### config.mk
export PLATFORM = asap7
export DESIGN_NAME = dma_priority_arbiter_flat
export DESIGN_NICKNAME = d
export VERILOG_FILES = /design/src/rtl/dma_priority_arbiter_if.sv /design/src/rtl/dma_priority_arbiter.sv /design/src/flat_wrapper.sv
export SDC_FILE = /design/constraint.sdc
export NUM_CORES = 1
export LEC_CHECK = 0
export ABC_CLOCK_PERIOD_IN_PS = 565
export BUFFER_PORTS_ARGS = -buffer_cell BUFx2_ASAP7_75t_R
export CELL_PAD_IN_SITES_DETAIL_PLACEMENT = 1
export CELL_PAD_IN_SITES_GLOBAL_PLACEMENT = 1
export CORE_AREA = 1 1 7.7 7.9
export CORNER = WC
export CTS_CLUSTER_DIAMETER = 30
export DETAILED_ROUTE_END_ITERATION = 12
export DIE_AREA = 0 0 8.7 8.9
export PLACE_DENSITY_LB_ADDON = 0.1
export SLEW_MARGIN = 20
export SYNTH_ARGS = -nofsm -noshare
export SYNTH_HDL_FRONTEND = slang
export SYNTH_SLANG_ARGS = --single-unit
### constraint.sdc
# times in ps, capacitances in fF
create_clock -name clk -period 565 [get_ports clk]
set_clock_uncertainty 10 [all_clocks]
set_input_delay 28.25 -clock clk [delete_from_list [all_inputs] [get_ports clk]]
set_output_delay 28.25 -clock clk [all_outputs]
set_load 1 [all_outputs]
### src/rtl/dma_priority_arbiter_if.sv
// Request/grant bundle between the DMA register file, the timing FSM and the arbiter.
// The master side drives requests and controls; the slave side (the arbiter) drives the bus handshake.
interface dma_priority_arbiter_if;
  logic [3:0] dreq;
  logic       hlda;
  logic       eopN;
  logic       cycleDone;
  logic [7:0] commandReg;
  logic [3:0] maskReg;
  logic [3:0] requestReg;
  logic [7:0] modeSel;
  logic       hrq;
  logic [3:0] dack;
  logic [3:0] validDreq;
  logic [1:0] activeChannel;
  logic [3:0] clrReq;

  modport master (
    output dreq, hlda, eopN, cycleDone, commandReg, maskReg, requestReg, modeSel,
    input  hrq, dack, validDreq, activeChannel, clrReq
  );

  modport slave (
    input  dreq, hlda, eopN, cycleDone, commandReg, maskReg, requestReg, modeSel,
    output hrq, dack, validDreq, activeChannel, clrReq
  );
endinterface

### src/rtl/dma_priority_arbiter.sv
// 8237A-style channel arbiter: qualifies DREQ, requests the bus and grants one channel per hold cycle.
// Optional macro DMA_ROTATE_PRIORITY_EN enables rotating priority selected by commandReg[4].
module dma_priority_arbiter #(
  parameter int NUM_CH = 4
) (
  input  logic                    clk,
  input  logic                    rst_n,
  dma_priority_arbiter_if.slave   bus_io
);

  typedef enum logic [1:0] {IDLE, REQ, GRANT, RELEASE} state_e;

  state_e              state_q, state_d;
  logic [NUM_CH-1:0]   eff_q, eff_d;
  logic [NUM_CH-1:0]   grantVec_q, grantVec_d;
  logic [NUM_CH-1:0]   clrReq_q, clrReq_d;
  logic [1:0]          winner_q, winner_d;
  logic                hrq_q, hrq_d;
  logic [1:0]          pri;
  logic [1:0]          pick;
  logic [1:0]          idx;
  logic                found;
  logic [1:0]          winMode;
  logic                eopExit;
  logic                leaveGrant;

  assign eff_d = ((bus_io.dreq ^ {NUM_CH{bus_io.commandReg[6]}}) & ~bus_io.maskReg)
                 | bus_io.requestReg;
  assign winMode    = bus_io.modeSel[{winner_q, 1'b0} +: 2];
  assign leaveGrant = (state_q == GRANT) && (state_d != GRANT);

`ifdef DMA_ROTATE_PRIORITY_EN
  logic [1:0] pri_q, pri_d;
  logic       unusedCmd;

  assign pri       = pri_q;
  assign unusedCmd = ^{bus_io.commandReg[5], bus_io.commandReg[3], bus_io.commandReg[1:0]};

  // The serviced channel drops to lowest priority; clearing commandReg[4] returns to fixed order.
  always_comb begin
    pri_d = pri_q;
    if (!bus_io.commandReg[4]) begin
      pri_d = 2'd0;
    end else if (leaveGrant) begin
      pri_d = winner_q + 2'd1;
    end
  end

  always_ff @(posedge clk or negedge rst_n) begin
    if (!rst_n) begin
      pri_q <= 2'd0;
    end else begin
      pri_q <= pri_d;
    end
  end
`else
  logic unusedCmd;

  assign pri       = 2'd0;
  assign unusedCmd = ^{bus_io.commandReg[5:3], bus_io.commandReg[1:0]};
`endif

  // Search order starts at the priority pointer and wraps modulo four.
  always_comb begin
    pick  = 2'd0;
    idx   = 2'd0;
    found = 1'b0;
    for (int i = 0; i < NUM_CH; i++) begin
      idx = pri + 2'(i);
      if (!found && eff_q[idx]) begin
        pick  = idx;
        found = 1'b1;
      end
    end
  end

  always_ff @(posedge clk or negedge rst_n) begin
    if (!rst_n) begin
      state_q    <= IDLE;
      eff_q      <= '0;
      grantVec_q <= '0;
      clrReq_q   <= '0;
      winner_q   <= 2'd0;
      hrq_q      <= 1'b0;
    end else begin
      state_q    <= state_d;
      eff_q      <= eff_d;
      grantVec_q <= grantVec_d;
      clrReq_q   <= clrReq_d;
      winner_q   <= winner_d;
      hrq_q      <= hrq_d;
    end
  end

  // Losing HLDA mid-grant is a protocol error and outranks EOP, so no request bit is cleared.
  always_comb begin
    state_d = state_q;
    eopExit = 1'b0;
    unique case (state_q)
      IDLE: begin
        if (|eff_q && !bus_io.commandReg[2]) state_d = REQ;
      end
      REQ: begin
        if (bus_io.commandReg[2] || eff_q == '0) state_d = RELEASE;
        else if (bus_io.hlda)                    state_d = GRANT;
      end
      GRANT: begin
        if (!bus_io.hlda) begin
          state_d = RELEASE;
        end else if (!bus_io.eopN) begin
          state_d = RELEASE;
          eopExit = 1'b1;
        end else begin
          unique case (winMode)
            2'b00:   if (bus_io.cycleDone && !eff_q[winner_q]) state_d = RELEASE;
            2'b01:   if (bus_io.cycleDone)                     state_d = RELEASE;
            2'b10:   state_d = GRANT;
            default: if (!eff_q[winner_q])                     state_d = RELEASE;
          endcase
        end
      end
      RELEASE: begin
        if (!bus_io.hlda) state_d = IDLE;
      end
      default: state_d = IDLE;
    endcase
  end

  always_comb begin
    hrq_d      = (state_d == REQ) || (state_d == GRANT);
    winner_d   = winner_q;
    grantVec_d = '0;
    clrReq_d   = '0;
    if (state_q == REQ && state_d == GRANT) winner_d = pick;
    if (state_d == GRANT) grantVec_d = NUM_CH'(1) << winner_d;
    if (eopExit)          clrReq_d   = NUM_CH'(1) << winner_q;
  end

  assign bus_io.hrq           = hrq_q;
  assign bus_io.validDreq     = grantVec_q;
  assign bus_io.dack          = grantVec_q ^ {NUM_CH{~bus_io.commandReg[7]}};
  assign bus_io.activeChannel = winner_q;
  assign bus_io.clrReq        = clrReq_q;

endmodule

### src/flat_wrapper.sv
// flat-port wrapper written by rule: the top's interface ports become plain ports
module dma_priority_arbiter_flat 
#(
  parameter int NUM_CH = 4
)
  (clk, rst_n, bus_io_dreq, bus_io_hlda, bus_io_eopN, bus_io_cycleDone, bus_io_commandReg, bus_io_maskReg, bus_io_requestReg, bus_io_modeSel, bus_io_hrq, bus_io_dack, bus_io_validDreq, bus_io_activeChannel, bus_io_clrReq);
  dma_priority_arbiter_if bus_io_i ();
  input  logic clk;
  input  logic rst_n;
  input wire logic [$bits(bus_io_i.dreq)-1:0] bus_io_dreq;
  input wire logic [$bits(bus_io_i.hlda)-1:0] bus_io_hlda;
  input wire logic [$bits(bus_io_i.eopN)-1:0] bus_io_eopN;
  input wire logic [$bits(bus_io_i.cycleDone)-1:0] bus_io_cycleDone;
  input wire logic [$bits(bus_io_i.commandReg)-1:0] bus_io_commandReg;
  input wire logic [$bits(bus_io_i.maskReg)-1:0] bus_io_maskReg;
  input wire logic [$bits(bus_io_i.requestReg)-1:0] bus_io_requestReg;
  input wire logic [$bits(bus_io_i.modeSel)-1:0] bus_io_modeSel;
  output wire logic [$bits(bus_io_i.hrq)-1:0] bus_io_hrq;
  output wire logic [$bits(bus_io_i.dack)-1:0] bus_io_dack;
  output wire logic [$bits(bus_io_i.validDreq)-1:0] bus_io_validDreq;
  output wire logic [$bits(bus_io_i.activeChannel)-1:0] bus_io_activeChannel;
  output wire logic [$bits(bus_io_i.clrReq)-1:0] bus_io_clrReq;
  assign bus_io_i.dreq = bus_io_dreq;
  assign bus_io_i.hlda = bus_io_hlda;
  assign bus_io_i.eopN = bus_io_eopN;
  assign bus_io_i.cycleDone = bus_io_cycleDone;
  assign bus_io_i.commandReg = bus_io_commandReg;
  assign bus_io_i.maskReg = bus_io_maskReg;
  assign bus_io_i.requestReg = bus_io_requestReg;
  assign bus_io_i.modeSel = bus_io_modeSel;
  assign bus_io_hrq = bus_io_i.hrq;
  assign bus_io_dack = bus_io_i.dack;
  assign bus_io_validDreq = bus_io_i.validDreq;
  assign bus_io_activeChannel = bus_io_i.activeChannel;
  assign bus_io_clrReq = bus_io_i.clrReq;
  dma_priority_arbiter #(.NUM_CH(NUM_CH)) u_core (.clk(clk), .rst_n(rst_n), .bus_io(bus_io_i));
endmodule
# ---- Yosys cells after proc, flatten, opt, wreduce, memory -nomap -nowiden
# Index checks and enable logic that the tools add are counted.
dict set report word_totals {
  inputBits 33
  output_inout_bits 15
  ff_bits 17
  wordCells 65
}
dict set report op_classes {
  n_eq_ne 7
  n_reduce_logical 17
  n_bitwise 6
  shift 3
  muxes 25
  magnitude_cmp 1
}
# cell n
set op_table {}
lappend op_table {{$mux 2} 12}
lappend op_table {{$eq 2x2->1 const B} 4}
lappend op_table {{$mux 1} 8}
lappend op_table {{$mux 4} 2}
lappend op_table {{$pmux 2 s4} 1}
lappend op_table {{$shiftx 8x4->2} 1}
lappend op_table {{$shl 1x2->4 const A} 2}
lappend op_table {{$xor 4x4->4} 2}
lappend op_table {{$eq 2x1->1 const B} 3}
lappend op_table {{$logic_and 1x1->1} 6}
lappend op_table {{$pmux 2 s3} 1}
lappend op_table {{$logic_not 1->1} 5}
lappend op_table {{$and 4x4->4} 1}
lappend op_table {{$logic_not 2->1} 2}
lappend op_table {{$logic_not 4->1} 1}
lappend op_table {{$not 4->4} 1}
lappend op_table {{$or 4x4->4} 1}
lappend op_table {{$reduce_or 4->1} 1}
lappend op_table {{$lt 2x3->1 const B} 1}
lappend op_table {{$bmux 1 s2} 1}
lappend op_table {{$logic_or 1x1->1} 2}
lappend op_table {{$not 1->1} 1}

# ---- Longest topological paths before layout
# Gate-level depths: netlist of run 1.
dict set report depth {
  ltp_word 14
  ltp_mapped 7
}

# ---- Least setup slack after synthesis of run 1
# OpenSTA, ideal clock, no wires.
dict set report synth_timing {
  kind {register to register}
  startpoint {register u_core.eff_q[0]}
  endpoint {register u_core.grantVec_q[3] (netlist: u_core.bus_io.validDreq[3])}
  period_less_slack_ps 436.7
  path_stages_with_launch 8
  slack_ps 128.3
  arrival_ps 392.2
  n_path_buf 1
  cell_sequence {DFFASRHQNx1 > AND4x2 > OR5x1 > BUFx6f > AO21x2 > INVx4 > AND4x1 > OA21x2}
}
dict set report synth_via {
  elab_chain_len 14
  word_cells_on_any_way 33
}
# item line
set synth_rtl {}
lappend synth_rtl {{from (decl)} dma_priority_arbiter.sv:14} ;# logic [NUM_CH-1:0] eff_q, eff_d;
lappend synth_rtl {{from (signal assigned)} dma_priority_arbiter.sv:80} ;# eff_q <= '0;
lappend synth_rtl {{from (signal assigned)} dma_priority_arbiter.sv:87} ;# eff_q <= eff_d;
lappend synth_rtl {{$bmux 1 s2} {dma_priority_arbiter.sv:115, dma_priority_arbiter.sv:118}}
lappend synth_rtl {{$mux 1 (implied by the code)} {dma_priority_arbiter.sv:115, dma_priority_arbiter.sv:118}}
lappend synth_rtl {{$logic_not 1->1} dma_priority_arbiter.sv:115} ;# 2'b00: if (bus_io.cycleDone && !eff_q[winner_q]) state_d = RELEASE;
lappend synth_rtl {{$logic_and 1x1->1} dma_priority_arbiter.sv:115}
lappend synth_rtl {{$mux 2} dma_priority_arbiter.sv:115}
lappend synth_rtl {{$pmux 2 s3} dma_priority_arbiter.sv:114} ;# unique case (winMode)
lappend synth_rtl {{$mux 2} dma_priority_arbiter.sv:110} ;# end else if (!bus_io.eopN) begin
lappend synth_rtl {{$mux 2} dma_priority_arbiter.sv:108} ;# if (!bus_io.hlda) begin
lappend synth_rtl {{$pmux 2 s4} dma_priority_arbiter.sv:99} ;# unique case (state_q)
lappend synth_rtl {{$eq 2x2->1} dma_priority_arbiter.sv:134} ;# if (state_q == REQ && state_d == GRANT) winner_d = pick;
lappend synth_rtl {{$logic_and 1x1->1} dma_priority_arbiter.sv:134}
lappend synth_rtl {{$mux 2 (*)} dma_priority_arbiter.sv:134}
lappend synth_rtl {{named net u_core.winner_d[1]} dma_priority_arbiter.sv:17} ;# logic [1:0] winner_q, winner_d;
lappend synth_rtl {{$shl 1x2->4 (*)} dma_priority_arbiter.sv:135} ;# if (state_d == GRANT) grantVec_d = NUM_CH'(1) << winner_d;
lappend synth_rtl {{$mux 4 (*)} dma_priority_arbiter.sv:135}
lappend synth_rtl {{named net u_core.grantVec_d[3]} dma_priority_arbiter.sv:15} ;# logic [NUM_CH-1:0] grantVec_q, grantVec_d;
lappend synth_rtl {{to (signal assigned)} dma_priority_arbiter.sv:88} ;# grantVec_q <= grantVec_d;
lappend synth_rtl {{to (decl)} dma_priority_arbiter.sv:15}
# The timed path passes the listed nets; every way through them passes the cells marked *. The select of a mux whose other input is x is not followed.

# ---- Worst setup path after layout of run 1
# Same ends and word-level chain as after synthesis.

==> results of run 1 <==
## power by group
| part | internal, mW | switching (mW) |
|---|---|---|
| clock network | 0.00560 | 0.00833 |
| logic | 0.0403 | 0.0373 |
| registers | 0.0329 | 0.00893 |
| total | 0.0788 | 0.0545 |
## layer usage
metal  GRT usage  vias to the layer above
M1             -                      526
M2        0.0969                      669
M3         0.137                       66
M4        0.0312                       24
M5        0.0300                        0
M6             0                        0
M7             0                        -
## layout make-up
| class | instances | area, um2 |
|---|---|---|
| well taps | 50 | 1.46 |
| flip-flops and latches | 17 | 6.44 |
| inverters | 26 | 1.21 |
| repair buffers | 59 | 4.30 |
| tie cells | 17 | 0.744 |
| clock buffers | 4 | 0.292 |
| multi-input cells | 69 | 8.30 |
| fillers | 358 | 22.1 |
## worst max-delay path, cell delays in order, from the launching register on
cell and delay, ps:
DFFASRHQNx1 125, AND4x2 49, OR5x1 109, AO21x2 63, INVx4 15, AND4x1 41, OA21x2 33
## placed cells by master, fill, tap and decap left out, drive strengths merged, types with 4 or more instances in the layout
| cell type | count |
|---|---|
| INV | 26 |
| AND2 | 8 |
| AND5 | 4 |
| AND4 | 4 |
| OA211 | 4 |
| BUF | 63 |
| AO21 | 10 |
| NAND2 | 8 |
| DFFASRHQN | 17 |
| OA21 | 6 |
| TIEHI | 17 |
| AO211 | 4 |
| XOR2 | 8 |
## final timing paths
check	slack [ps]	end
max	97	u_core.bus_io.validDreq[3]
min	6	u_core.eff_q[2]
max reg2reg	97	u_core.bus_io.validDreq[3]
min reg2reg	126	u_core.state_q[0]
max in group asynchronous	504	u_core.eff_q[1]
min in group asynchronous	6	u_core.bus_io.clrReq[0]
## registers in the layout, summed over array words and instances (netlist names)
| register | cells |
|---|---|
| u_core.bus_io.hrq | 1 |
| u_core.bus_io.validDreq | 4 |
| u_core.bus_io.activeChannel | 2 |
| u_core.bus_io.clrReq | 4 |
| u_core.eff_q | 4 |
| u_core.state_q | 2 |
## synthesized netlist by cell type (all sizes together)
| master | count | area share |
|---|---|---|
| INV | 26 | 0.074 |
| OR2 | 1 | 0.0053 |
| XOR2 | 8 | 0.078 |
| AND4 | 4 | 0.027 |
| OA221 | 1 | 0.014 |
| NAND2 | 8 | 0.043 |
| AND5 | 4 | 0.028 |
| NOR2 | 1 | 0.0053 |
| BUF | 3 | 0.023 |
| AOI21 | 3 | 0.021 |
| OAI22 | 1 | 0.0089 |
| AOI211 | 2 | 0.021 |
| AND2 | 8 | 0.043 |
| OR5 | 2 | 0.014 |
| AO211 | 4 | 0.057 |
| TIEHI | 1 | 0.0027 |
| AO21 | 10 | 0.054 |
| OA21 | 6 | 0.037 |
| OAI21 | 1 | 0.0071 |
| DFFASRHQN | 17 | 0.39 |
| OA211 | 4 | 0.028 |
| AOI221 | 1 | 0.012 |
## cell families after synthesis
| logic type | Yosys count |
|---|---|
| XOR/XNOR | 8 |
| AO/OA/AOI/OAI | 33 |
| AND/OR/NAND/NOR | 28 |
| other | 1 |
| flip-flops | 17 |
| buffers and inverters | 29 |
## through the flow
| stage | worst slack (ps) | hold slack (ps) | power, mW | utilization | instances |
|---|---|---|---|---|---|
| final | 97.0 | 5.85 | 0.134 | 0.507 | 242 |
| after detailed placement | 99.6 | 40.8 | 0.119 | 0.475 | 222 |
| after global placement | 104 | 40.8 | 0.117 | 0.475 | 222 |
| after global routing | 86.3 | 1.33 | 0.140 | 0.507 | 242 |
| after CTS | 96.7 | 4.58 | 0.135 | 0.507 | 242 |
| after floorplan | 128 | -10.0 | 0.104 | - | 132 |
==> flow_summary_export.csv, run 1 <==
group,metric,value,unit
outcome,status,"finished clean",
cts,clock-sinks,17,
critical_path,crit_path_max_fanout,7,
sta,hold_viol_final,0,
floorplan,die_width,8.70,um
cts,cts_resized,0,
cts,clock-root-buffer,"BUFx2",
critical_path,ff2ff_path_depth,6,
detailed_routing,ant_nets,0,
detailed_routing,drc,0,
synth,yosys_warnings,1,
critical_path,cp-startpoint,"u_core.eff_q[0]",
critical_path,required,598,ps
sta,setup_viol,0,
power_and_ir_drop,leakage,210,nW
floorplan,ios,48,
detailed_routing,dr.pass1.iters,2,
synth,synthCells,116,
synth,synth_compound_gate_area_share,0.263,
layout,drive_above_1_share,0.526,
floorplan,start_util,0.365,
synth,yosysSeqAreaShare,0.394,
synth,ys_types,27,
critical_path,start_kind,"flip-flop",
detailed_routing,wl_m4,33,um
layout,fin_area,22.7,um2
critical_path,arrival,501,ps
sta,slew_viol_final,0,
cts,cts_made_buffers,3,
placed_design,gp_congestion,0.495,
detailed_routing,wl_m3,186,um
cts,clock_latency,65,ps
min_path,whs_path_depth,4,
synth,syn_avg_cell_area,0.141,um2
floorplan,die-height,8.90,um
detailed_routing,top_layer,"M5",
sta,fmax,2140,MHz
sta,finalSetupTns,0,ps
sta,max-slew-margin-rel,0.563,
run,max_cap_viol_count,0,
floorplan,core,44.8,um2
grt,overflow,0,
critical_path,end_kind,"flip-flop",
cts,hold_buffers,16,
synth,synth_fa_ha_area_frac,0,
detailed_routing,drt-initial-drc-count,20,
min_path,hold_start,"bus_io_maskReg[2]",
sta,period_minus_slack,468,ps
synth,synth.cell_area,16.4,um2
detailed_routing,avgViaCountPerCell,5.31,
detailed_routing,wl_m2,107,um
cts,cts_buffer_depth,2,
cts,htree_num_levels,1,
power_and_ir_drop,powerDensity,5870,mW/mm2
grt,grt_pass1_vias,1397,
sta,rsz0062_at_grt,"false",
cts,clk_pin_slew,44,ps
floorplan,dieArea,77.4,um2
layout,antenna_cells,0,
placed_design,dpl_cell_area,21.3,um2
cts,cts_setup_buffers,0,
detailed_routing,vias,1285,
synth,synth_comb_area_leader,"compound AO/OA/AOI/OAI gates",
sta,finalCritPeriodShare,0.828,
detailed_routing,wirelength,351,um
synth,ys_seq_elements,17,
floorplan,placementRows,25,
layout,area_growth,38.9,%
critical_path,r2r-start,"u_core.eff_q[0]",
critical_path,critPathKind,"flip-flop to flip-flop",
layout,fin_nets,226,
grt,grt_max_degree,18,
sta,tightestPinTransition,140,ps
placed_design,io_buffers,42,
grt,track_usage,0.0608,
synth,synthSimpleGateAreaFrac,0.166,
synth,synth_xor_xnor_area_share,0.0784,
placed_design,dp_hpwl,300,um
grt,grt_first_pass_wirelength,594,um
power_and_ir_drop,irDropWorstVdd,1100,uV
detailed_routing,wl_per_cell,1.45,um
cts,cts_tree,"built",
min_path,hold_path.class,"input port to flip-flop",
Power figures use the tool's default switching activity.
==> run 2, diff against run 1 <==
--- a/config.mk
+++ b/config.mk
@@ -5,15 +5,15 @@
 export SDC_FILE = /design/constraint.sdc
 export NUM_CORES = 1
 export LEC_CHECK = 0
-export ABC_CLOCK_PERIOD_IN_PS = 565
+export ABC_CLOCK_PERIOD_IN_PS = 410
 export BUFFER_PORTS_ARGS = -buffer_cell BUFx2_ASAP7_75t_R
 export CELL_PAD_IN_SITES_DETAIL_PLACEMENT = 1
 export CELL_PAD_IN_SITES_GLOBAL_PLACEMENT = 1
-export CORE_AREA = 1 1 7.7 7.9
+export CORE_AREA = 1 1 8 8.2
 export CORNER = WC
 export CTS_CLUSTER_DIAMETER = 30
 export DETAILED_ROUTE_END_ITERATION = 12
-export DIE_AREA = 0 0 8.7 8.9
+export DIE_AREA = 0 0 9 9.2
 export PLACE_DENSITY_LB_ADDON = 0.1
 export SLEW_MARGIN = 20
 export SYNTH_ARGS = -nofsm -noshare
==> constraint.sdc (replaced) <==
# times in ps, capacitances in fF
create_clock -name clk -period 410 [get_ports clk]
set_clock_uncertainty 10 [all_clocks]
set_input_delay 20.5 -clock clk [delete_from_list [all_inputs] [get_ports clk]]
set_output_delay 20.5 -clock clk [all_outputs]
set_load 1 [all_outputs]
==> run 2 against run 1 <==
Core utilization increased by 0.16 points. Total power rose by 53%. Combinational power increased by 69%. Critical path depth did not move. First-iteration DRC count unchanged. Critical path type unchanged. Critical endpoint unchanged. Highest routed layer unchanged.
==> flow_summary_export.csv, run 2 (synthesized netlist as in run 1, its figures left out) <==
group,metric,value,unit
layout,fin_nets,250,
power_and_ir_drop,pwr-share-comb,0.643,
layout,n_fill_cell,359,
cts,clock_latency,66,ps
detailed_routing,dr.pass1.iters,2,
layout,layout.cells.non_filler,268,
power_and_ir_drop,leakage,244,nW
power_and_ir_drop,p_seq_frac,0.259,
power_and_ir_drop,swShare,0.399,
floorplan,die_width,9,um
detailed_routing,wl_m4,38,um
sta,fmax,2450,MHz
cts,cts_tree,"built",
run,max_cap_viol_count,0,
detailed_routing,ant_nets,0,
sta,rsz0062_at_grt,"true",
detailed_routing,drt-initial-drc-count,20,
cts,cts_made_buffers,3,
layout,multi_input_area,8.53,um2
critical_path,critPathKind,"flip-flop to flip-flop",
power_and_ir_drop,powerDensity,8210,mW/mm2
grt,grt_pass1_vias,1503,
sta,tightestPinTransition,117,ps
layout,layout_commonest_cell,"BUFx2",
placed_design,place_inst,237,
critical_path,arrival,439,ps
detailed_routing,wirelength,387,um
sta,max-slew-margin-rel,0.635,
cts,clk_pin_slew,48,ps
sta,hold_viol_final,0,
sta,finalCritPeriodShare,0.996,
floorplan,die-height,9.20,um
detailed_routing,top_layer,"M5",
grt,overflow,0,
min_path,hold_path.class,"input port to flip-flop",
detailed_routing,wl_per_cell,1.44,um
sta,period_minus_slack,408,ps
layout,antenna_cells,0,
detailed_routing,wl_m2,120,um
sta,finalSetupTns,0,ps
floorplan,dieArea,82.8,um2
critical_path,required,440,ps
floorplan,placementRows,26,
critical_path,start_kind,"flip-flop",
floorplan,core,48.9,um2
floorplan,ios,48,
layout,area_growth,52.0,%
layout,layout_common_cells,"BUFx2 (84), INVx1 (23), DFFASRHQNx1 (17), TIEHIx1 (17), AO21x1 (9)",
grt,track_usage,0.0621,
placed_design,gp_congestion,0.487,
power_and_ir_drop,p_sw,0.0814,mW
sta,slew_viol_final,0,
detailed_routing,vias,1362,
sta,setup_viol,0,
critical_path,crit_path_max_fanout,3,
layout,regArea,6.44,um2
power_and_ir_drop,pwr-share-clk,0.098,
layout,drive_above_1_share,0.588,
grt,grt_max_degree,18,
cts,htree_num_levels,1,
cts,clock-root-buffer,"BUFx2",
detailed_routing,drc,0,
grt,grt_first_pass_wirelength,650,um
detailed_routing,wl_m3,208,um
power_and_ir_drop,irDropWorstVdd,1630,uV
cts,clock-sinks,17,
placed_design,dp_hpwl,307,um
power_and_ir_drop,p_int,0.123,mW
placed_design,io_buffers,42,
critical_path,end_kind,"flip-flop",
outcome,status,"finished clean",
power_and_ir_drop,total_power,0.204,mW
cts,cts_buffer_depth,2,
detailed_routing,avgViaCountPerCell,5.08,
floorplan,start_util,0.335,
run 2: changes by cell type in the layout (fill, tap and decap cells not counted):
cell / change
BUFx3: +2
AND2x2: -2
AND2x4: +2
BUFx2: +21
NAND2x1: -2
NAND2x2: +2
BUFx6f: +1
run 2: layer usage:
| layer | vias up | GRT usage |
|---|---|---|
| M1 | 574 | - |
| M2 | 709 | 0.107 |
| M3 | 58 | 0.137 |
| M4 | 21 | 0.0286 |
| M5 | 0 | 0.0274 |
| M6 | 0 | 0 |
| M7 | - | 0 |
run 2: worst max-delay path, stage by stage, from the launching register on:
cell and delay, ps:
DFFASRHQNx1 106, AND4x2 38, OR5x1 80, AO21x2 56
INVx4 16, AND4x1 42, OA21x2 33
run 2: what timing repair did:
action	in CTS	in global routing
resized for setup	0	4
pin swaps	0	15
setup endpoints to repair	5	5
hold buffers	22	0
endpoints found under the hold margin	25	0
setup buffers	1	4
run 2: layout make-up:
cell class / instances / area share
Tie cell: 17 / 0.0299
Tap cell: 52 / 0.0609
Inverter: 26 / 0.0486
Timing Repair Buffer: 83 / 0.247
Clock buffer: 4 / 0.0117
Sequential cell: 17 / 0.259
Multi-Input combinational cell: 69 / 0.343
run 2: per-stage QoR:
step	instance area, um2	setup WS, ps	hold slack (ps)	util
finish	24.9	1.60	8.75	0.509
global route	24.9	-3.92	8.21	0.509
CTS	24.4	0.439	7.41	0.498
detailed placement	22.4	1.67	33.7	0.458
global placement	22.4	6.98	33.4	0.458
floorplan	17.1	-12.4	-17.7	-
run 2: worst paths after layout:
path / startpoint / endpoint / slack (ps) / cells past startpoint
min reg2reg: u_core.bus_io.activeChannel[0] / u_core.bus_io.clrReq[2] / 125 / 1
max: u_core.eff_q[2] / u_core.bus_io.validDreq[3] / 2 / 6
max in group asynchronous: rst_n / u_core.eff_q[1] / 336 / 4
max reg2reg: u_core.eff_q[2] / u_core.bus_io.validDreq[3] / 2 / 6
min in group asynchronous: rst_n / u_core.state_q[1] / 17 / 4
min: bus_io_eopN / u_core.bus_io.clrReq[0] / 9 / 4
run 2: power by group through the flow:
stage / Clock, mW / Sequential [mW] / Combinational [mW]
3_5_place_dp: 0 / 0.0542 / 0.121
6_report: 0.0200 / 0.0529 / 0.131
3_3_place_gp: 0 / 0.0540 / 0.119
4_1_cts: 0.0202 / 0.0529 / 0.126
5_1_grt: 0.0215 / 0.0537 / 0.139
2_1_floorplan: 0 / 0.0536 / 0.0890
